`config.mk`:
```
export PLATFORM = ihp-sg13g2
export DESIGN_NAME = rlbp_scan_ctrl_flat
export DESIGN_NICKNAME = d
export VERILOG_FILES = /design/src/rtl/rlbp_scan_ctrl_if.sv /design/src/rtl/rlbp_scan_ctrl.sv /design/src/flat_wrapper.sv
export SDC_FILE = /design/constraint.sdc
export NUM_CORES = 1
export LEC_CHECK = 0
export ABC_CLOCK_PERIOD_IN_PS = 4300
export BUFFER_PORTS_ARGS = -buffer_cell sg13g2_buf_2
export CORE_MARGIN = 35
export CORE_UTILIZATION = 60
export DETAILED_ROUTE_END_ITERATION = 10
export PLACE_DENSITY = 0.81
export SYNTH_ARGS = -nofsm -noshare
export SYNTH_HDL_FRONTEND = slang
export SYNTH_SLANG_ARGS = --single-unit
```
`constraint.sdc`:
```
create_clock -name clk -period 4.3 [get_ports clk]
set_input_delay 0.215 -clock clk [delete_from_list [all_inputs] [get_ports clk]]
set_output_delay 0.215 -clock clk [all_outputs]
set_load 0.02 [all_outputs]
```
`src/rtl/rlbp_scan_ctrl_if.sv`:
```
// Signal bundle for rlbp_scan_ctrl.
//   Control : enable, frame_req, n_frames[7:0], center_idx[3:0], settle_cyc[3:0]
//   Analog  : pd_sel_a[11:0], pd_sel_b[11:0] one-hot photodiode selects
//   Timing  : tim_start (to counter), tim_clr / cmp_valid / cmp (from counter)
//   FIFO    : fifo_pop, code_o[7:0], fifo_empty, fifo_full, fifo_cnt[2:0]
//   Status  : busy, frame_done, ovf, tmo, err_clr
// The scan controller connects through the slave modport; whatever drives it
// (control logic, timing counter, reader) uses the master modport.
interface rlbp_scan_ctrl_if;
  logic        enable;
  logic        frame_req;
  logic [7:0]  n_frames;
  logic [3:0]  center_idx;
  logic [3:0]  settle_cyc;
  logic [11:0] pd_sel_a;
  logic [11:0] pd_sel_b;
  logic        tim_start;
  logic        tim_clr;
  logic        cmp_valid;
  logic        cmp;
  logic        fifo_pop;
  logic [7:0]  code_o;
  logic        fifo_empty;
  logic        fifo_full;
  logic [2:0]  fifo_cnt;
  logic        busy;
  logic        frame_done;
  logic        ovf;
  logic        tmo;
  logic        err_clr;

  modport slave (
    input  enable, frame_req, n_frames, center_idx, settle_cyc,
    input  tim_clr, cmp_valid, cmp, fifo_pop, err_clr,
    output pd_sel_a, pd_sel_b, tim_start, code_o, fifo_empty, fifo_full, fifo_cnt,
    output busy, frame_done, ovf, tmo
  );

  modport master (
    output enable, frame_req, n_frames, center_idx, settle_cyc,
    output tim_clr, cmp_valid, cmp, fifo_pop, err_clr,
    input  pd_sel_a, pd_sel_b, tim_start, code_o, fifo_empty, fifo_full, fifo_cnt,
    input  busy, frame_done, ovf, tmo
  );
endinterface

```
`src/rtl/rlbp_scan_ctrl.sv`:
```
// Ring-LBP scan controller. For each frame it runs eight comparator conversions,
// pairing the center photodiode with neighbours center+1..center+8 (mod 12),
// assembles the eight results MSB-first into a code and stores it in a 4-deep
// first-word-fall-through FIFO. Finite (n_frames>0) or continuous scans.
// Ports:
//   clk   : clock, all state on posedge
//   rst_n : synchronous active-low reset
//   bus   : rlbp_scan_ctrl_if.slave (control, photodiode selects, timing
//           counter handshake, FIFO read side, status flags)
module rlbp_scan_ctrl (
  input logic             clk,
  input logic             rst_n,
  rlbp_scan_ctrl_if.slave bus
);

  typedef enum logic [2:0] {StIdle, StSetup, StRun, StWaitClr, StPush} state_e;

  // Timeout fires on the edge where the count would reach 4095.
  localparam logic [11:0] WdogLast = 12'd4094;

  state_e      state_q, state_d;
  logic [2:0]  k_q, k_d;
  logic [7:0]  shift_q, shift_d;
  logic [7:0]  frame_q, frame_d;
  logic [11:0] wdog_q, wdog_d;
  logic [3:0]  settle_q, settle_d;
  logic        ovf_q, tmo_q;

  logic [7:0]  fifo_mem [4];
  logic [1:0]  wr_ptr_q, rd_ptr_q;
  logic [2:0]  cnt_q;

  logic [3:0]  ctr;
  logic [4:0]  nb_sum;
  logic [3:0]  nb_idx;
  logic [7:0]  frame_inc;
  logic        last_frame;
  logic        settle_done;
  logic        fifo_full, fifo_empty;
  logic        pop_en, push_en;
  logic        push_req, done, tmo_set, ovf_set, clr_seen;

  // Out-of-range center indices alias to photodiode 0.
  assign ctr    = (bus.center_idx > 4'd11) ? 4'd0 : bus.center_idx;
  assign nb_sum = {1'b0, ctr} + {2'b00, k_q} + 5'd1;
  assign nb_idx = (nb_sum >= 5'd12) ? 4'(nb_sum - 5'd12) : nb_sum[3:0];

  assign frame_inc   = (frame_q == 8'hFF) ? 8'hFF : frame_q + 8'd1;
  assign last_frame  = (bus.n_frames != 8'd0) && (frame_inc >= bus.n_frames);
  // settle_cyc=0 still spends one cycle in SETUP.
  assign settle_done = ({1'b0, settle_q} + 5'd1) >= {1'b0, bus.settle_cyc};

  assign fifo_full  = (cnt_q == 3'd4);
  assign fifo_empty = (cnt_q == 3'd0);
  assign pop_en     = bus.fifo_pop && !fifo_empty;
  // A pop on a full FIFO frees the slot for the same-cycle push.
  assign push_en    = push_req && (!fifo_full || pop_en);
  assign ovf_set    = push_req && fifo_full && !pop_en;

  always_comb begin
    state_d  = state_q;
    k_d      = k_q;
    shift_d  = shift_q;
    frame_d  = frame_q;
    wdog_d   = wdog_q;
    settle_d = settle_q;
    push_req = 1'b0;
    done     = 1'b0;
    tmo_set  = 1'b0;
    clr_seen = 1'b0;

    unique case (state_q)
      StIdle: begin
        wdog_d = '0;
        if (bus.frame_req && bus.enable) begin
          state_d  = StSetup;
          k_d      = '0;
          shift_d  = '0;
          frame_d  = '0;
          settle_d = '0;
        end
      end
      StSetup: begin
        settle_d = settle_q + 4'd1;
        if (settle_done) begin
          state_d = StRun;
          wdog_d  = '0;
        end
      end
      StRun, StWaitClr: begin
        wdog_d = wdog_q + 12'd1;
        // A tim_clr arriving with the sample in RUN counts as the clear.
        clr_seen = bus.tim_clr && ((state_q == StWaitClr) || bus.cmp_valid);
        if ((state_q == StRun) && bus.cmp_valid) begin
          shift_d = {shift_q[6:0], bus.cmp};
          state_d = StWaitClr;
        end
        if (clr_seen) begin
          settle_d = '0;
          if (k_q == 3'd7) begin
            state_d = StPush;
          end else begin
            k_d     = k_q + 3'd1;
            state_d = StSetup;
          end
        end
        if (wdog_q == WdogLast) begin
          state_d = StIdle;
          tmo_set = 1'b1;
        end
      end
      StPush: begin
        push_req = 1'b1;
        frame_d  = frame_inc;
        if (last_frame) begin
          done    = 1'b1;
          state_d = StIdle;
        end else begin
          state_d  = StSetup;
          k_d      = '0;
          shift_d  = '0;
          settle_d = '0;
        end
      end
      default: state_d = StIdle;
    endcase

    // Abort overrides everything: no push, no completion, no timeout.
    if (!bus.enable && (state_q != StIdle)) begin
      state_d  = StIdle;
      push_req = 1'b0;
      done     = 1'b0;
      tmo_set  = 1'b0;
    end
  end

  always_ff @(posedge clk) begin
    if (!rst_n) begin
      state_q  <= StIdle;
      k_q      <= '0;
      shift_q  <= '0;
      frame_q  <= '0;
      wdog_q   <= '0;
      settle_q <= '0;
      ovf_q    <= 1'b0;
      tmo_q    <= 1'b0;
      wr_ptr_q <= '0;
      rd_ptr_q <= '0;
      cnt_q    <= '0;
    end else begin
      state_q  <= state_d;
      k_q      <= k_d;
      shift_q  <= shift_d;
      frame_q  <= frame_d;
      wdog_q   <= wdog_d;
      settle_q <= settle_d;
      // Clear wins over a same-cycle set.
      ovf_q    <= bus.err_clr ? 1'b0 : (ovf_q | ovf_set);
      tmo_q    <= bus.err_clr ? 1'b0 : (tmo_q | tmo_set);
      if (push_en) wr_ptr_q <= wr_ptr_q + 2'd1;
      if (pop_en)  rd_ptr_q <= rd_ptr_q + 2'd1;
      unique case ({push_en, pop_en})
        2'b10:   cnt_q <= cnt_q + 3'd1;
        2'b01:   cnt_q <= cnt_q - 3'd1;
        default: cnt_q <= cnt_q;
      endcase
    end
  end

  // Storage needs no reset; code_o is masked while empty.
  always_ff @(posedge clk) begin
    if (push_en) fifo_mem[wr_ptr_q] <= shift_q;
  end

  assign bus.busy       = (state_q != StIdle);
  assign bus.tim_start  = (state_q == StRun) || (state_q == StWaitClr);
  assign bus.pd_sel_a   = bus.busy ? (12'd1 << ctr) : 12'd0;
  assign bus.pd_sel_b   = bus.busy ? (12'd1 << nb_idx) : 12'd0;
  assign bus.frame_done = done;
  assign bus.code_o     = fifo_empty ? 8'h00 : fifo_mem[rd_ptr_q];
  assign bus.fifo_empty = fifo_empty;
  assign bus.fifo_full  = fifo_full;
  assign bus.fifo_cnt   = cnt_q;
  assign bus.ovf        = ovf_q;
  assign bus.tmo        = tmo_q;

endmodule

```
`src/flat_wrapper.sv`:
```
// flat-port wrapper written by rule: the top's interface ports become plain ports
module rlbp_scan_ctrl_flat 
  (clk, rst_n, bus_enable, bus_frame_req, bus_n_frames, bus_center_idx, bus_settle_cyc, bus_tim_clr, bus_cmp_valid, bus_cmp, bus_fifo_pop, bus_err_clr, bus_pd_sel_a, bus_pd_sel_b, bus_tim_start, bus_code_o, bus_fifo_empty, bus_fifo_full, bus_fifo_cnt, bus_busy, bus_frame_done, bus_ovf, bus_tmo);
  rlbp_scan_ctrl_if bus_i ();
  input logic clk;
  input logic rst_n;
  input wire logic [$bits(bus_i.enable)-1:0] bus_enable;
  input wire logic [$bits(bus_i.frame_req)-1:0] bus_frame_req;
  input wire logic [$bits(bus_i.n_frames)-1:0] bus_n_frames;
  input wire logic [$bits(bus_i.center_idx)-1:0] bus_center_idx;
  input wire logic [$bits(bus_i.settle_cyc)-1:0] bus_settle_cyc;
  input wire logic [$bits(bus_i.tim_clr)-1:0] bus_tim_clr;
  input wire logic [$bits(bus_i.cmp_valid)-1:0] bus_cmp_valid;
  input wire logic [$bits(bus_i.cmp)-1:0] bus_cmp;
  input wire logic [$bits(bus_i.fifo_pop)-1:0] bus_fifo_pop;
  input wire logic [$bits(bus_i.err_clr)-1:0] bus_err_clr;
  output wire logic [$bits(bus_i.pd_sel_a)-1:0] bus_pd_sel_a;
  output wire logic [$bits(bus_i.pd_sel_b)-1:0] bus_pd_sel_b;
  output wire logic [$bits(bus_i.tim_start)-1:0] bus_tim_start;
  output wire logic [$bits(bus_i.code_o)-1:0] bus_code_o;
  output wire logic [$bits(bus_i.fifo_empty)-1:0] bus_fifo_empty;
  output wire logic [$bits(bus_i.fifo_full)-1:0] bus_fifo_full;
  output wire logic [$bits(bus_i.fifo_cnt)-1:0] bus_fifo_cnt;
  output wire logic [$bits(bus_i.busy)-1:0] bus_busy;
  output wire logic [$bits(bus_i.frame_done)-1:0] bus_frame_done;
  output wire logic [$bits(bus_i.ovf)-1:0] bus_ovf;
  output wire logic [$bits(bus_i.tmo)-1:0] bus_tmo;
  assign bus_i.enable = bus_enable;
  assign bus_i.frame_req = bus_frame_req;
  assign bus_i.n_frames = bus_n_frames;
  assign bus_i.center_idx = bus_center_idx;
  assign bus_i.settle_cyc = bus_settle_cyc;
  assign bus_i.tim_clr = bus_tim_clr;
  assign bus_i.cmp_valid = bus_cmp_valid;
  assign bus_i.cmp = bus_cmp;
  assign bus_i.fifo_pop = bus_fifo_pop;
  assign bus_i.err_clr = bus_err_clr;
  assign bus_pd_sel_a = bus_i.pd_sel_a;
  assign bus_pd_sel_b = bus_i.pd_sel_b;
  assign bus_tim_start = bus_i.tim_start;
  assign bus_code_o = bus_i.code_o;
  assign bus_fifo_empty = bus_i.fifo_empty;
  assign bus_fifo_full = bus_i.fifo_full;
  assign bus_fifo_cnt = bus_i.fifo_cnt;
  assign bus_busy = bus_i.busy;
  assign bus_frame_done = bus_i.frame_done;
  assign bus_ovf = bus_i.ovf;
  assign bus_tmo = bus_i.tmo;
  rlbp_scan_ctrl u_core (.clk(clk), .rst_n(rst_n), .bus(bus_i));
endmodule
```
`ihp-sg13g2_excerpts/config.mk`:
```
# Some lines of ihp-sg13g2/config.mk
# The design's config.mk overrides what is set with ?=.
export DONT_USE_CELLS += \
sg13g2_lgcp_1 \
sg13g2_sighold \
sg13g2_slgcp_1 \
sg13g2_dfrbp_2
export MIN_ROUTING_LAYER    ?= Metal2
export MAX_ROUTING_LAYER    ?= Metal5
```
`ihp-sg13g2_excerpts/tech.lef`:
```
# Some lines of ihp-sg13g2/lef/sg13g2_tech.lef
LAYER Metal2
  TYPE ROUTING ;
  DIRECTION VERTICAL ;
  PITCH 0.48 ;
  WIDTH 0.20 ;
END Metal2
LAYER Metal3
  TYPE ROUTING ;
  DIRECTION HORIZONTAL ;
  PITCH 0.42 ;
  WIDTH 0.20 ;
END Metal3
LAYER Metal4
  TYPE ROUTING ;
  DIRECTION VERTICAL ;
  PITCH 0.48 ;
  WIDTH 0.20 ;
END Metal4
LAYER Metal5
  TYPE ROUTING ;
  DIRECTION HORIZONTAL ;
  PITCH 0.42 ;
  WIDTH 0.20 ;
END Metal5
# Some lines of ihp-sg13g2/lef/sg13g2_stdcell.lef
SITE CoreSite
  CLASS CORE ;
  SIZE 0.48 BY 3.78 ;
END CoreSite
```
`ihp-sg13g2_excerpts/setRC.tcl`:
```
# Some lines of ihp-sg13g2/setRC.tcl
# Resistance in kohm and capacitance in pF, per um of wire. Final timing uses extracted values instead.
set_layer_rc -layer Metal2 -resistance 2.53519E-03 -capacitance 1.69121E-04
set_layer_rc -layer Metal3 -resistance 1.54329E-03 -capacitance 1.82832E-04
set_layer_rc -layer Metal4 -resistance 6.31424E-04 -capacitance 1.66454E-04
set_layer_rc -layer Metal5 -resistance 6.84051E-04 -capacitance 8.57431E-05
set_wire_rc -signal -resistance 2.07259E-03 -capacitance 1.73072E-04
set_wire_rc -clock -resistance 2.48603E-03 -capacitance 1.44812E-04
```
`ihp-sg13g2_excerpts/cells.lib`:
```
/* Parts of the Liberty data used for synthesis and timing (excerpt, values as in the source). It
   holds, for a selection of cell families, the type with the most total area after synthesis of the
   first run. Some cells of the worst setup path after synthesis of the first run are included.
   Delay tables are given for some arcs of that path, cut to the rows and columns near its slews and
   loads. Of an arc's conditions, only those that set its delay on the path are kept. Everything
   else is left out. */
/* ihp-sg13g2/lib/sg13g2_stdcell_typ_1p20V_25C.lib */
library (sg13g2_stdcell_typ_1p20V_25C) {
  delay_model : table_lookup;
  capacitive_load_unit (1,pf);
  leakage_power_unit : "1pW";
  time_unit : "1ns";
  voltage_unit : "1V";
  nom_temperature : 25;
  nom_voltage : 1.2;
  operating_conditions (sg13g2_stdcell_typ_1p20V_25C) {
    process : 1;
    temperature : 25;
    voltage : 1.2;
  }
  lu_table_template (TIMING_DELAY_7x7ds1) {
    variable_1 : input_net_transition;
    variable_2 : total_output_net_capacitance;
  }
  cell (sg13g2_a21oi_1) {
    area : 9.072;
    cell_leakage_power : 114.477;
    pin (Y) {
      direction : "output";
      function : "!((A1*A2)+B1)";
    }
    pin (A1) {
      direction : "input";
      capacitance : 0.00301392;
      rise_capacitance : 0.00298592;
      fall_capacitance : 0.00304192;
    }
    pin (A2) {
      direction : "input";
      capacitance : 0.00304949;
      rise_capacitance : 0.00309582;
      fall_capacitance : 0.00300316;
    }
    pin (B1) {
      direction : "input";
      capacitance : 0.00287829;
      rise_capacitance : 0.0029488;
      fall_capacitance : 0.00280779;
    }
  }
  cell (sg13g2_a221oi_1) {
    area : 14.5152;
    pin (Y) {
      direction : "output";
      function : "!((A1*A2)+(B1*B2)+C1)";
      timing () {
        related_pin : "A2";
        timing_sense : negative_unate;
        timing_type : combinational;
        when : "(A1 * B1 * !B2 * !C1)";
        cell_rise (TIMING_DELAY_7x7ds1) {
          index_1 ("0.0186, 0.0966, 0.174");
          index_2 ("0.001, 0.0234");
          values ( \
            "0.118621, 0.318279", \
            "0.148888, 0.349803", \
            "0.16945, 0.373222" \
          );
        }
      }
    }
    pin (A1) {
      direction : "input";
      capacitance : 0.00296655;
      rise_capacitance : 0.00294125;
      fall_capacitance : 0.00299185;
    }
    pin (A2) {
      direction : "input";
      capacitance : 0.00300247;
      rise_capacitance : 0.00305076;
      fall_capacitance : 0.00295419;
    }
    pin (B1) {
      direction : "input";
      capacitance : 0.00292453;
      rise_capacitance : 0.00291621;
      fall_capacitance : 0.00293285;
    }
    pin (B2) {
      direction : "input";
      capacitance : 0.00302059;
      rise_capacitance : 0.00308525;
      fall_capacitance : 0.00295594;
    }
    pin (C1) {
      direction : "input";
      capacitance : 0.0028559;
      rise_capacitance : 0.00293337;
      fall_capacitance : 0.00277843;
    }
  }
  cell (sg13g2_buf_1) {
    area : 7.2576;
    pin (X) {
      direction : "output";
      function : "A";
      timing () {
        related_pin : "A";
        timing_sense : positive_unate;
        timing_type : combinational;
        cell_rise (TIMING_DELAY_7x7ds1) {
          index_1 ("0.0966, 0.174");
          index_2 ("0.001, 0.0234");
          values ( \
            "0.0829743, 0.149228", \
            "0.103788, 0.170779" \
          );
        }
      }
    }
    pin (A) {
      direction : "input";
      capacitance : 0.00226339;
      rise_capacitance : 0.00229273;
      fall_capacitance : 0.00223405;
    }
  }
  cell (sg13g2_dfrbpq_1) {
    area : 48.9888;
    cell_leakage_power : 510.516;
    pin (Q) {
      direction : "output";
      function : "IQ";
      timing () {
        related_pin : "CLK";
        timing_sense : non_unate;
        timing_type : rising_edge;
        cell_rise (TIMING_DELAY_7x7ds1) {
          index_1 ("0.0186, 0.0966, 0.174");
          index_2 ("0.001, 0.0234");
          values ( \
            "0.156312, 0.221556", \
            "0.193883, 0.259702", \
            "0.219552, 0.28525" \
          );
        }
      }
    }
    pin (CLK) {
      direction : "input";
      capacitance : 0.00276968;
      rise_capacitance : 0.00296935;
      fall_capacitance : 0.00253673;
    }
    pin (D) {
      direction : "input";
      capacitance : 0.00141962;
      rise_capacitance : 0.00140953;
      fall_capacitance : 0.00142972;
    }
    pin (RESET_B) {
      direction : "input";
      capacitance : 0.00508666;
      rise_capacitance : 0.00509659;
      fall_capacitance : 0.00507838;
    }
    ff (IQ,IQN) {
      clear : "RESET_B'";
      clocked_on : "CLK";
      next_state : "D";
    }
  }
  cell (sg13g2_mux2_1) {
    area : 18.144;
    cell_leakage_power : 246.339;
    pin (X) {
      direction : "output";
      function : "(!S*A0)+(S*A1)";
    }
    pin (A0) {
      direction : "input";
      capacitance : 0.00278055;
      rise_capacitance : 0.00282301;
      fall_capacitance : 0.00273808;
    }
    pin (A1) {
      direction : "input";
      capacitance : 0.00288461;
      rise_capacitance : 0.0029269;
      fall_capacitance : 0.00284232;
    }
    pin (S) {
      direction : "input";
      capacitance : 0.00505031;
      rise_capacitance : 0.00509659;
      fall_capacitance : 0.00500403;
    }
  }
  cell (sg13g2_nor2b_1) {
    area : 9.072;
    pin (Y) {
      direction : "output";
      function : "!(A+!B_N)";
      timing () {
        related_pin : "B_N";
        timing_sense : positive_unate;
        timing_type : combinational;
        cell_rise (TIMING_DELAY_7x7ds1) {
          index_1 ("0.0186, 0.0966, 0.174");
          index_2 ("0.001, 0.0234");
          values ( \
            "0.0718906, 0.203199", \
            "0.105429, 0.236985", \
            "0.126989, 0.258726" \
          );
        }
      }
    }
    pin (A) {
      direction : "input";
      capacitance : 0.00292348;
      rise_capacitance : 0.00299738;
      fall_capacitance : 0.00284958;
    }
    pin (B_N) {
      direction : "input";
      capacitance : 0.00226593;
      rise_capacitance : 0.00229613;
      fall_capacitance : 0.00223574;
    }
  }
  cell (sg13g2_o21ai_1) {
    area : 9.072;
    cell_leakage_power : 126.64;
    pin (Y) {
      direction : "output";
      function : "!((A1+A2)*B1)";
    }
    pin (A1) {
      direction : "input";
      capacitance : 0.00337155;
      rise_capacitance : 0.00346418;
      fall_capacitance : 0.00327892;
    }
    pin (A2) {
      direction : "input";
      capacitance : 0.0033406;
      rise_capacitance : 0.00352754;
      fall_capacitance : 0.00315366;
    }
    pin (B1) {
      direction : "input";
      capacitance : 0.00320963;
      rise_capacitance : 0.00329962;
      fall_capacitance : 0.00311964;
    }
  }
  cell (sg13g2_xnor2_1) {
    area : 14.5152;
    pin (Y) {
      direction : "output";
      function : "!(A^B)";
      timing () {
        related_pin : "B";
        timing_sense : non_unate;
        timing_type : combinational;
        cell_fall (TIMING_DELAY_7x7ds1) {
          index_1 ("0.0186, 0.0966");
          index_2 ("0.001, 0.0234");
          values ( \
            "0.0417193, 0.137047", \
            "0.0675306, 0.173567" \
          );
        }
      }
    }
    pin (A) {
      direction : "input";
      capacitance : 0.00562179;
      rise_capacitance : 0.00565498;
      fall_capacitance : 0.0055886;
    }
    pin (B) {
      direction : "input";
      capacitance : 0.00508831;
      rise_capacitance : 0.00510961;
      fall_capacitance : 0.00506701;
    }
  }
}
```
# Use of the excerpt's cells after synthesis of the first run
[synth_cells_by_type]
columns = ["lib_cell", "n", "area_um2"]
rows = [
  ["dfrbpq_1", 81, 3968.1],
  ["mux2_1", 34, 616.9],
  ["o21ai_1", 58, 526.2],
  ["a21oi_1", 47, 426.4],
  ["nor2b_1", 28, 254.0],
  ["buf_1", 28, 203.2],
  ["a221oi_1", 11, 159.7],
  ["xnor2_1", 7, 101.6],
  ["other types (26)", 298, 2964.0],
  ["total", 592, 9220.1],
]

# Worst setup path after synthesis of the first run, arc by arc
# No wires, ideal clock.
[synth_launch]
kind = "reg-to-output"
launch_clk_at_ns = 0.0000
[synth_arcs]
columns = ["lib_cell", "pins", "edge_in_out", "input_transition_ns", "load_cap_pF", "cell_delay_ns"]
rows = [
  ["dfrbpq_1", "CLK -> Q", "rise -> rise", 0.0000, 0.0027, 0.1522],
  ["buf_2", "A -> X", "rise -> rise", 0.0235, 0.0361, 0.1122],
  ["nand2_2", "B -> Y", "rise -> fall", 0.0833, 0.0209, 0.1014],
  ["a221oi_1", "A2 -> Y", "fall -> rise", 0.0809, 0.0023, 0.1544],
  ["buf_1", "A -> X", "rise -> rise", 0.0996, 0.0180, 0.1341],
  ["xnor2_1", "B -> Y", "rise -> fall", 0.0834, 0.0030, 0.0722],
  ["a221oi_1", "B2 -> Y", "fall -> rise", 0.0498, 0.0112, 0.2101],
  ["nand2_1", "A -> Y", "rise -> fall", 0.2080, 0.0057, 0.0998],
  ["nor2b_1", "A -> Y", "fall -> rise", 0.0761, 0.0049, 0.0768],
  ["nor2b_1", "B_N -> Y", "rise -> rise", 0.0693, 0.0200, 0.2052],
]
[synth_capture]
arrival_ns = 1.3185
t_required_ns = 4.0850
path_slack_ns = 2.7665

==> out/qor.yml, run 1 <==
grt.busiest_layer: "Metal2"
antenna_found_initial: 0
root_buffer: "buf_4"
fin_cells: 745
whs_ns: 0.0748
required_ns: 4.09
min_from: "bus_err_clr"
ios: 67
core_area_um2: 15000
die_h_um: 194
rsz0062_at_grt: "false"
grt_util_metal2_pct: 16.8
grt_pass1_wl_mm: 28.5
cap_violations: 0
track_usage_pct: 6.54
nets: 757
area_delta_synth_final_pct: 14.1
synth_area_leaders: "dfrbpq_1 43%, mux2_1 6.7%, o21ai_1 5.7%, a21oi_1 4.6%, nor2_1 4.3%"
ys_types: 34
post_drt_wl_per_cell_um: 24.3
cts_sinks: 81
leakage_nw: 332
timing.slew.headroom_pct: 63.3
yosysSeqAreaShare_pct: 43.0
postCtsSetupRepairBufs: 0
whs_path_depth: 3
yosysTopAreaCell: "dfrbpq_1"
clock_latency_ns: 0.33
die_x_um: 194
power.density_nw_per_um2: 154
syn-mean-instance-area_um2: 15.6
power_frac_seq_pct: 63.2
pwr-share-clk_pct: 30.5
outcome: "complete, but fails checks"
layout_worst_path_cycle_share_pct: 53.0
grt_max_degree: 17
synthMuxAreaShare_pct: 10.0
avgViaCountPerCell: 6.02
endpoint_kind: "output port"
swShare_pct: 17.0
postRouteAntennaNets: 0
initial_utilization_pct: 61.6
worst_slew_pin_slew_ns: 0.921
synth_seq_cells: 81
synth_comb_area_leader: "simple AND/OR/NAND/NOR gates"
rows: 32
drc_errors: 0
final_cell_mix: "81 x dfrbpq_1, 81 x tiehi, 66 x buf_2"
combPwrFrac_pct: 6.3
p_switching_w: 0.000276
drv_fanout: 1
fin_crit_ns: 2.28
hpwl_mm: 14.2
peakVddDrop_uv: 4570
max_stage_delay_ns: 0.37
yosys.area_share.simple_pct: 22.1
p_int_w: 0.00135
cp_slowest_cell: "a221oi_1"
synth_top_area_share_pct: 43.0
htreeDepth: 4
synth_compound_gate_area_share_pct: 15.6
timing.rr.end: "u_core.shift_q[3]"
grt_pass1_vias: 4382
post_cts_hold_buffer_count: 0
clk_pin_slew_ns: 0.04
die-area_um2: 37600
worst-setup-path-type: "reg2out"
violations: "fanout limit"
reg2reg_from: "u_core.frame_q[2]"
setup-tns-final_ns: 0
synthCells: 592
finalWirelength_mm: 18.1
placed_cells: 713
cts_buffer_depth: 2
cts_inserted_buffers: 17
io_buffers: 66
grt_overflow: 0
gr-usage-metal4_pct: 0.106
hold_path_class: "in2reg"
r2r_cells: 9
gr-usage-metal3_pct: 10.0
critPathMaxFanout: 8
vias: 4487
netlist_area_um2: 9220
ys.flop_type: "dfrbpq_1"
synth_warnings: 1
crit_chain: "buf_1 -> nand2_2 -> a221oi_1 -> xnor2_1 -> a221oi_1 -> nand2_1 -> nor2_1 -> nor2b_1 -> buf_2"
skew_ns: 0.00513
hold_path_end: "u_core.bus.tmo"
cp.arrival_ns: 2.07
gp_congestion: 0.552
first_iter_violations: 346
worst_setup_path_start_kind: "flip-flop"
hold_viol_final: 0
cp_common_cell: "a221oi_1"
drt_first_pass_iters: 4
setup_viol: 0
fmax_ghz: 0.439
taps: 0
drive_gt1_share_pct: 11.7
post_cts_resized: 0
diodes: 0
r2r_slack_ns: 2.49
final_max_slew_viol_count: 0
tritoncts: "built"
synth_xor_area_share_pct: 1.89
[area by class of cell]
type	count	area [µm²]
clock inverter	15	81.6
sequential	81	3970
clock buffer	17	392
inverter	24	131
multi-input combinational	434	4570
timing repair buffer	93	795
tie	81	588
fill	699	4460
[worst max-delay path by stage]
stage                   from          endpoint
6_report       u_core.k_q[1]   bus_pd_sel_b[9]
4_1_cts        u_core.k_q[1]   bus_pd_sel_b[9]
3_3_place_gp   u_core.k_q[1]  bus_pd_sel_b[11]
5_1_grt        u_core.k_q[1]   bus_pd_sel_b[9]
2_1_floorplan  u_core.k_q[1]  bus_pd_sel_b[11]
3_5_place_dp   u_core.k_q[1]   bus_pd_sel_b[9]
[metrics by stage]
stage          worst slack, ns  instance area, µm²  utilization [%]  power, W
5_1_grt                   1.79               10500             70.3   0.00168
3_3_place_gp              2.46               10100             67.1   0.00113
6_report                  2.02               10500             70.3   0.00162
3_5_place_dp              2.36               10100             67.1   0.00114
2_1_floorplan             2.77                9800                -   0.00110
4_1_cts                   1.99               10500             70.3   0.00164
[power groups by stage]
stage	Clock (W)	Combinational, W	Sequential (W)
after global placement	0	0.0000970	0.00104
after CTS	0.000509	0.000100	0.00103
after floorplan	0	0.0000691	0.00104
after global routing	0.000542	0.000114	0.00103
after detailed placement	0	0.0000997	0.00104
final	0.000496	0.000102	0.00103
[registers in the layout, summed over array words and instances, names as in the netlist, named ones only]
signal,flops
u_core.settle_q,4
u_core.wr_ptr_q,2
u_core.bus.tmo,1
u_core.wdog_q,12
u_core.bus.fifo_cnt,3
u_core.state_q,3
u_core.shift_q,8
u_core.rd_ptr_q,2
u_core.bus.ovf,1
u_core.fifo_mem,32
u_core.k_q,3
u_core.frame_q,8
[per-layer routing]
layer	part of all wire (%)	routed length, µm
Metal2	53	9550
Metal3	43	7850
Metal4	3.7	663
Metal5	0.011	2
[synth_stat cells, drive strengths merged, types with 6 or more instances]
| master | count |
|---|---|
| dfrbpq | 81 |
| nand3 | 10 |
| xnor2 | 7 |
| a221oi | 11 |
| and2 | 17 |
| inv | 24 |
| or2 | 6 |
| nand2b | 20 |
| a22oi | 19 |
| nor3 | 15 |
| nor4 | 8 |
| nor2 | 55 |
| nand2 | 56 |
| buf | 52 |
| nand4 | 9 |
| mux2 | 34 |
| nor2b | 28 |
| a21oi | 48 |
| mux4 | 8 |
| o21ai | 58 |
| a21o | 8 |
[logic make-up after synthesis]
group / count (synthesis)
flops: 81
buf+inv: 76
compound gates: 144
mux: 42
xor+xnor: 12
simple gates: 236
other cells: 1
[critical path: cells and delay by family (launching register included)]
kind | cells | cell delay, ns
compound gates | 2 | 0.63
simple gates | 4 | 0.48
buf+inv | 2 | 0.30
flops | 1 | 0.18
xor+xnor | 1 | 0.13
(Power assumes the default switching activity.)
==> inputs of run 2 (changes only) <==
--- a/config.mk
+++ b/config.mk
@@ -5,12 +5,12 @@
 export SDC_FILE = /design/constraint.sdc
 export NUM_CORES = 1
 export LEC_CHECK = 0
-export ABC_CLOCK_PERIOD_IN_PS = 4300
+export ABC_CLOCK_PERIOD_IN_PS = 2000
 export BUFFER_PORTS_ARGS = -buffer_cell sg13g2_buf_2
 export CORE_MARGIN = 35
-export CORE_UTILIZATION = 60
+export CORE_UTILIZATION = 53
 export DETAILED_ROUTE_END_ITERATION = 10
-export PLACE_DENSITY = 0.81
+export PLACE_DENSITY = 0.76
 export SYNTH_ARGS = -nofsm -noshare
 export SYNTH_HDL_FRONTEND = slang
 export SYNTH_SLANG_ARGS = --single-unit
==> constraint.sdc (replaced) <==
create_clock -name clk -period 2 [get_ports clk]
set_input_delay 0.1 -clock clk [delete_from_list [all_inputs] [get_ports clk]]
set_output_delay 0.1 -clock clk [all_outputs]
set_load 0.02 [all_outputs]
==> run 2 against run 1 <==
The flow still finishes with violations (fanout limit). Clock skew rose by 0.0014 ns. Non-clock buffer count increased by 21. Critical path type unchanged. Count of clock-buffer cells in the layout stayed put. Sequential power rose by 110%. Cell count rose by 2.8%. Sequential share of layout area down 0.71 points. Largest cell class unchanged. Routed wire length is 1.5% higher. Design area grew 2.0%. Largest power group unchanged. Flip-flop and latch count stayed put. Highest routed layer unchanged. Global-route usage is 0.65 points lower.
==> out/qor.yml, run 2 (same netlist as run 1, synthesis figures left out) <==
grt_max_degree: 17  # unchanged
vias: 4474  # -0.29%
fmax_ghz: 0.522
core_area_um2: 16900  # +13%
timing.slew.headroom_pct: 80.1  # +17 points
endpoint_kind: "output port"
top_regs: "u_core.fifo_mem: 32 flops, u_core.wdog_q: 12 flops"
rsz0062_at_grt: "true"
drt_first_pass_iters: 4  # unchanged
hold_viol_final: 0  # unchanged
skew_ns: 0.00649  # +0.00136 ns
critPathMaxFanout: 7  # -1
dr_wl_metal4_um: 433  # -35%
drc_errors: 0  # unchanged
drive_gt1_share_pct: 12.5  # +0.85 points
layout_worst_path_cycle_share_pct: 95.7
htreeDepth: 4  # unchanged
setup-tns-final_ns: 0  # unchanged
area_delta_synth_final_pct: 16.4
leakage_nw: 432  # +30%
drv_fanout: 1  # unchanged
grt_overflow: 0  # unchanged
clk_pin_slew_ns: 0.03  # about the same
placed_cells: 719  # +0.84%
finalWirelength_mm: 18.3  # +1.5%
setup_viol: 0  # unchanged
post_drt_wl_per_cell_um: 23.9  # -1.3%
timing.rr.end: "u_core.settle_q[3]"
final_cell_mix: "81 x tiehi, 80 x dfrbpq_1, 72 x buf_2"
rows: 34  # +6.3%
r2r_cells: 8  # -1
worst-setup-path-type: "reg2out"
violations: "fanout limit"
nets: 778  # +2.8%
diodes: 0  # unchanged
clock_latency_ns: 0.33  # about the same
largest_reg_flops: 32  # unchanged
worst_slew_pin_slew_ns: 0.499  # -0.422 ns
postRouteAntennaNets: 0  # unchanged
die_h_um: 202  # +4.1%
taps: 0  # unchanged
crit_end: "bus_frame_done"
grt_pass1_vias: 4434  # +1.2%
top_layer_used: "Metal5"
wl_metal2_mm: 10.3  # +7.8%
initial_utilization_pct: 54.6  # -7.0 points
die-area_um2: 40800  # +8.3%
track_usage_pct: 5.90  # -0.65 points
power.density_nw_per_um2: 326  # +110%
grt_pass1_wl_mm: 29.0  # +1.7%
root_buffer: "buf_4"
cts_buffer_depth: 2  # unchanged
cp.arrival_ns: 1.81  # -0.26 ns
outcome: "complete, but fails checks"
die_x_um: 202  # +4.1%
worstSetupStartpoint: "u_core.frame_q[3]"
first_iter_violations: 197  # -43%
worst_setup_path_start_kind: "flip-flop"
peakVddDrop_uv: 4080  # -11%
io_buffers: 66  # unchanged
final_common_cell: "tiehi"
whs_ns: 0.0352  # -0.0396 ns
reg2reg_from: "u_core.frame_q[3]"
cap_violations: 0  # unchanged
fin_crit_ns: 1.91
cts_inserted_buffers: 17  # unchanged
antenna_found_initial: 0  # unchanged
gp_congestion: 0.540  # -2.0%
metal3WireLength_mm: 7.58  # -3.5%
hpwl_mm: 14.4  # +1.4%
cts_sinks: 81  # unchanged
final_max_slew_viol_count: 0  # unchanged
top_register: "u_core.fifo_mem"
r2r_slack_ns: 0.31  # -2.18 ns
hold_path_class: "in2reg"
required_ns: 1.90  # -2.19 ns
ios: 67  # unchanged
fin_cells: 766  # +2.8%
avgViaCountPerCell: 5.84  # -3.0%
tritoncts: "built"
run 2: report_power, final:
group,internal [W],switching (W)
combinational,0.0000774,0.000150
clock,0.000625,0.000439
sequential,0.00220,0.00000755
total,0.00290,0.000596
run 2: timing repair:
item | 4_1_cts | 5_1_grt
hold endpoints to repair | 6 | 0
setup buffers | 2 | 9
endpoints found under the setup margin | 7 | 7
pin swaps | 2 | 6
hold buffers | 4 | 0
gates resized for setup | 2 | 5
run 2: how the worst min path moves through the flow:
| stage | start | to | slack [ns] | depth (start not counted) |
|---|---|---|---|---|
| after floorplan | bus_enable | u_core.bus.tmo | 0.21 | 2 |
| after global placement | u_core.bus.ovf | u_core.bus.ovf | 0.28 | 2 |
| after detailed placement | u_core.bus.ovf | u_core.bus.ovf | 0.28 | 2 |
| after CTS | bus_fifo_pop | u_core.bus.ovf | 0.03 | 4 |
| after global routing | bus_fifo_pop | u_core.bus.ovf | 0.03 | 4 |
| final | bus_fifo_pop | u_core.bus.ovf | 0.04 | 4 |
run 2: final cells by class:
| type | count | area, µm² |
|---|---|---|
| Multi-Input combinational cell | 434 | 4570 |
| Fill cell | 898 | 6170 |
| Timing Repair Buffer | 114 | 994 |
| Clock inverter | 15 | 81.6 |
| Sequential cell | 81 | 3970 |
| Inverter | 24 | 131 |
| Tie cell | 81 | 588 |
| Clock buffer | 17 | 392 |
run 2: per-stage QoR:
stage	power (W)	setup slack (ns)	cell area (µm²)	util [%]
floorplan	0.00238	0.582	9800	-
global placement	0.00244	0.358	10100	59.7
detailed placement	0.00245	0.309	10100	59.7
CTS	0.00352	0.0260	10700	63.0
global route	0.00361	-0.0562	10700	63.5
finish	0.00350	0.0852	10700	63.5
run 2: worst max-delay path, cell delays in order (launching register included):
cell,delay (ns)
dfrbpq_1,0.24
and4_2,0.26
a21oi_2,0.09
nor4_2,0.19
nand3_1,0.11
o21ai_1,0.20
nor2b_2,0.19
and2_1,0.11
buf_2,0.10
run 2: layer usage:
metal,track usage [%],up-vias
Metal2,15.6,1999
Metal1,-,2378
Metal3,8.74,94
Metal5,0,-
Metal4,0,3
==> inputs of run 3 (changes only) <==
--- a/config.mk
+++ b/config.mk
@@ -5,12 +5,12 @@
 export SDC_FILE = /design/constraint.sdc
 export NUM_CORES = 1
 export LEC_CHECK = 0
-export ABC_CLOCK_PERIOD_IN_PS = 2000
+export ABC_CLOCK_PERIOD_IN_PS = 2210
 export BUFFER_PORTS_ARGS = -buffer_cell sg13g2_buf_2
 export CORE_MARGIN = 35
-export CORE_UTILIZATION = 53
+export CORE_UTILIZATION = 60
 export DETAILED_ROUTE_END_ITERATION = 10
-export PLACE_DENSITY = 0.76
+export PLACE_DENSITY = 0.81
 export SYNTH_ARGS = -nofsm -noshare
 export SYNTH_HDL_FRONTEND = slang
 export SYNTH_SLANG_ARGS = --single-unit
==> constraint.sdc (replaced) <==
create_clock -name clk -period 2.21 [get_ports clk]
set_input_delay 0.1105 -clock clk [delete_from_list [all_inputs] [get_ports clk]]
set_output_delay 0.1105 -clock clk [all_outputs]
set_load 0.02 [all_outputs]
==> run 3 against run 2 <==
The run still ends with fanout limit unresolved. Largest cell class unchanged. Critical path depth is 1 higher. First-iteration DRC count shrank 1.5%. Count of clock-buffer cells in the layout did not move. Worst hold slack got worse by 0.0083 ns. Sequential share of layout area grew 0.36 points.
==> out/qor.yml, run 3 (same netlist as run 1, synthesis figures left out) <==
crit_chain: "buf_1 -> and4_2 -> a21oi_2 -> nor4_2 -> nand3_1 -> o21ai_1 -> nor2b_2 -> and2_1 -> buf_2"
largest_reg_flops: 32  # unchanged
area_delta_synth_final_pct: 15.2
cts_buffer_depth: 2  # unchanged
final_max_slew_viol_count: 0  # unchanged
max_stage_delay_ns: 0.25  # about the same
worst_setup_path_start_kind: "flip-flop"
hold_viol_final: 0  # unchanged
top_regs: "u_core.fifo_mem: 32 flops, u_core.wdog_q: 12 flops"
hold_path_class: "in2reg"
combPwrFrac_pct: 6.4  # about the same
postRouteAntennaNets: 0  # unchanged
track_usage_pct: 6.34  # +0.44 points
grt_overflow: 0  # unchanged
drc_errors: 0  # unchanged
swShare_pct: 17.3  # +0.25 points
first_iter_violations: 194  # -1.5%
reg2reg_from: "u_core.frame_q[0]"
io_buffers: 66  # unchanged
timing.rr.end: "u_core.settle_q[3]"
worst_slew_pin_slew_ns: 0.490  # -0.00833 ns
final.setup.worst_slack_ns: 0.136  # +0.0508 ns
post_drt_wl_per_cell_um: 23.6  # -1.5%
critPathMaxFanout: 7  # unchanged
taps: 0  # unchanged
clock_latency_ns: 0.34  # about the same
layout_worst_path_cycle_share_pct: 93.8
cts_inserted_buffers: 17  # unchanged
place_area_um2: 10100  # -0.14%
crit_end: "bus_frame_done"
metal3WireLength_mm: 7.60  # +0.36%
cts_sinks: 81  # unchanged
worst-path-stages: 9  # +1
power.density_nw_per_um2: 299  # -8.4%
wl_metal2_mm: 9.55  # -7.2%
gp_congestion: 0.552  # +2.1%
dr_wl_metal4_um: 651  # +50%
fin_crit_ns: 2.07
tritoncts: "built"
leakage_nw: 326  # -25%
grt_max_degree: 17  # unchanged
vias: 4504  # +0.67%
grt_pass1_vias: 4403  # -0.70%
path_buf_inv: 2  # +1
grt_pass1_wl_mm: 27.8  # -4.1%
htreeDepth: 4  # unchanged
r2r_slack_ns: 0.43  # +0.12 ns
rows: 32  # -5.9%
totalPowerFinal_w: 0.00318  # -9.3%
drt_first_pass_iters: 6  # +2
r2r_cells: 8  # unchanged
peakVddDrop_uv: 4230  # +3.8%
drv_fanout: 1  # unchanged
hpwl_mm: 14.1  # -2.6%
place_ws_ns: 0.416  # +0.106 ns
setup_viol: 0  # unchanged
nets: 767  # -1.4%
worst-setup-path-type: "reg2out"
clk_pin_slew_ns: 0.04  # about the same
cp_top_family: "simple AND/OR/NAND/NOR gates"
p_int_w: 0.00263  # -9.5%
worstSetupStartpoint: "u_core.frame_q[0]"
initial_utilization_pct: 61.6  # +7.0 points
cap_violations: 0  # unchanged
antenna_found_initial: 0  # unchanged
required_ns: 2.10  # +0.20 ns
endpoint_kind: "output port"
core_area_um2: 15000  # -11%
ios: 67  # unchanged
fmax_ghz: 0.482
finalWirelength_mm: 17.8  # -2.9%
outcome: "complete, but fails checks"
power_frac_seq_pct: 62.9  # -0.2 points
diodes: 0  # unchanged
postLayoutCellArea_um2: 10600  # -1.0%
pwr-share-clk_pct: 30.7  # +0.3 points
rsz0062_at_grt: "false"
violations: "fanout limit"
die_h_um: 194  # -3.9%
die_x_um: 194  # -3.9%
die-area_um2: 37600  # -7.7%
skew_ns: 0.00713  # +0.000640 ns
setup-tns-final_ns: 0  # unchanged
avgViaCountPerCell: 5.97  # +2.1%
top_register: "u_core.fifo_mem"
final_cell_mix: "81 x dfrbpq_1, 81 x tiehi, 68 x buf_2"
cp.arrival_ns: 1.96  # +0.15 ns
cp_slowest_cell: "and4_2"
p_switching_w: 0.000549  # -7.9%
root_buffer: "buf_4"
timing.slew.headroom_pct: 80.4  # +0.33 points
drive_gt1_share_pct: 12.1  # -0.48 points
run 3: cell types whose count changed in the layout (fill, tap and decap cells not counted), sizes merged:
cell,delta
buf,-9
dlygate4sd3,-2
run 3: layout make-up:
cell class	count	area [µm²]
fillers	713	4360
repair buffers	103	889
tie cells	81	588
clock buffers	17	392
flip-flops and latches	81	3970
multi-input cells	434	4570
inverters	24	131
clock inverters	15	81.6
run 3: worst min path at each step:
stage | endpoint | slack [ns] | cells after the start | startpoint
after floorplan | u_core.bus.tmo | 0.22 | 2 | bus_enable
after global placement | u_core.bus.ovf | 0.27 | 2 | u_core.bus.ovf
after detailed placement | u_core.bus.ovf | 0.28 | 2 | u_core.bus.ovf
after CTS | u_core.bus.tmo | 0.01 | 3 | bus_enable
after global routing | u_core.bus.tmo | 0.01 | 3 | bus_enable
final | u_core.bus.tmo | 0.03 | 3 | bus_enable
run 3: repair_timing:
| action | 4_1_cts | 5_1_grt |
|---|---|---|
| setup endpoints to repair | 0 | 9 |
| hold endpoints to repair | 3 | 0 |
| resized for setup | 0 | 3 |
| hold buffers | 2 | 0 |
| setup buffers | 0 | 4 |
run 3: through the flow:
stage	util, %	hold WS [ns]	cells
after floorplan	-	0.220	672
after global placement	67.3	0.273	717
after detailed placement	67.3	0.278	717
after CTS	70.7	0.0107	751
after global routing	70.9	0.0126	755
final	70.9	0.0270	755
run 3: layer usage:
metal | vias to the layer above | share of wire [%] | track usage [%]
Metal1 | 2353 | - | -
Metal3 | 146 | 43 | 9.56
Metal2 | 2005 | 54 | 16.5
Metal4 | 0 | 3.7 | 0
Metal5 | - | 0 | 0
run 3: power groups by stage:
stage          combinational [W]  sequential [W]  clock [W]
6_report                0.000202         0.00200   0.000975
3_3_place_gp            0.000187         0.00202          0
5_1_grt                 0.000224         0.00200    0.00105
3_5_place_dp            0.000194         0.00202          0
2_1_floorplan           0.000134         0.00202          0
4_1_cts                 0.000196         0.00200   0.000991
run 3: worst reg2reg max path, stage delays in order (launching register included):
cell and delay, ns:
dfrbpq_1 0.24, buf_1 0.15, and4_2 0.25, nand4_1 0.26, a21o_1 0.21, nor2_1 0.08
and2_1 0.10, a221oi_1 0.16, a221oi_1 0.19
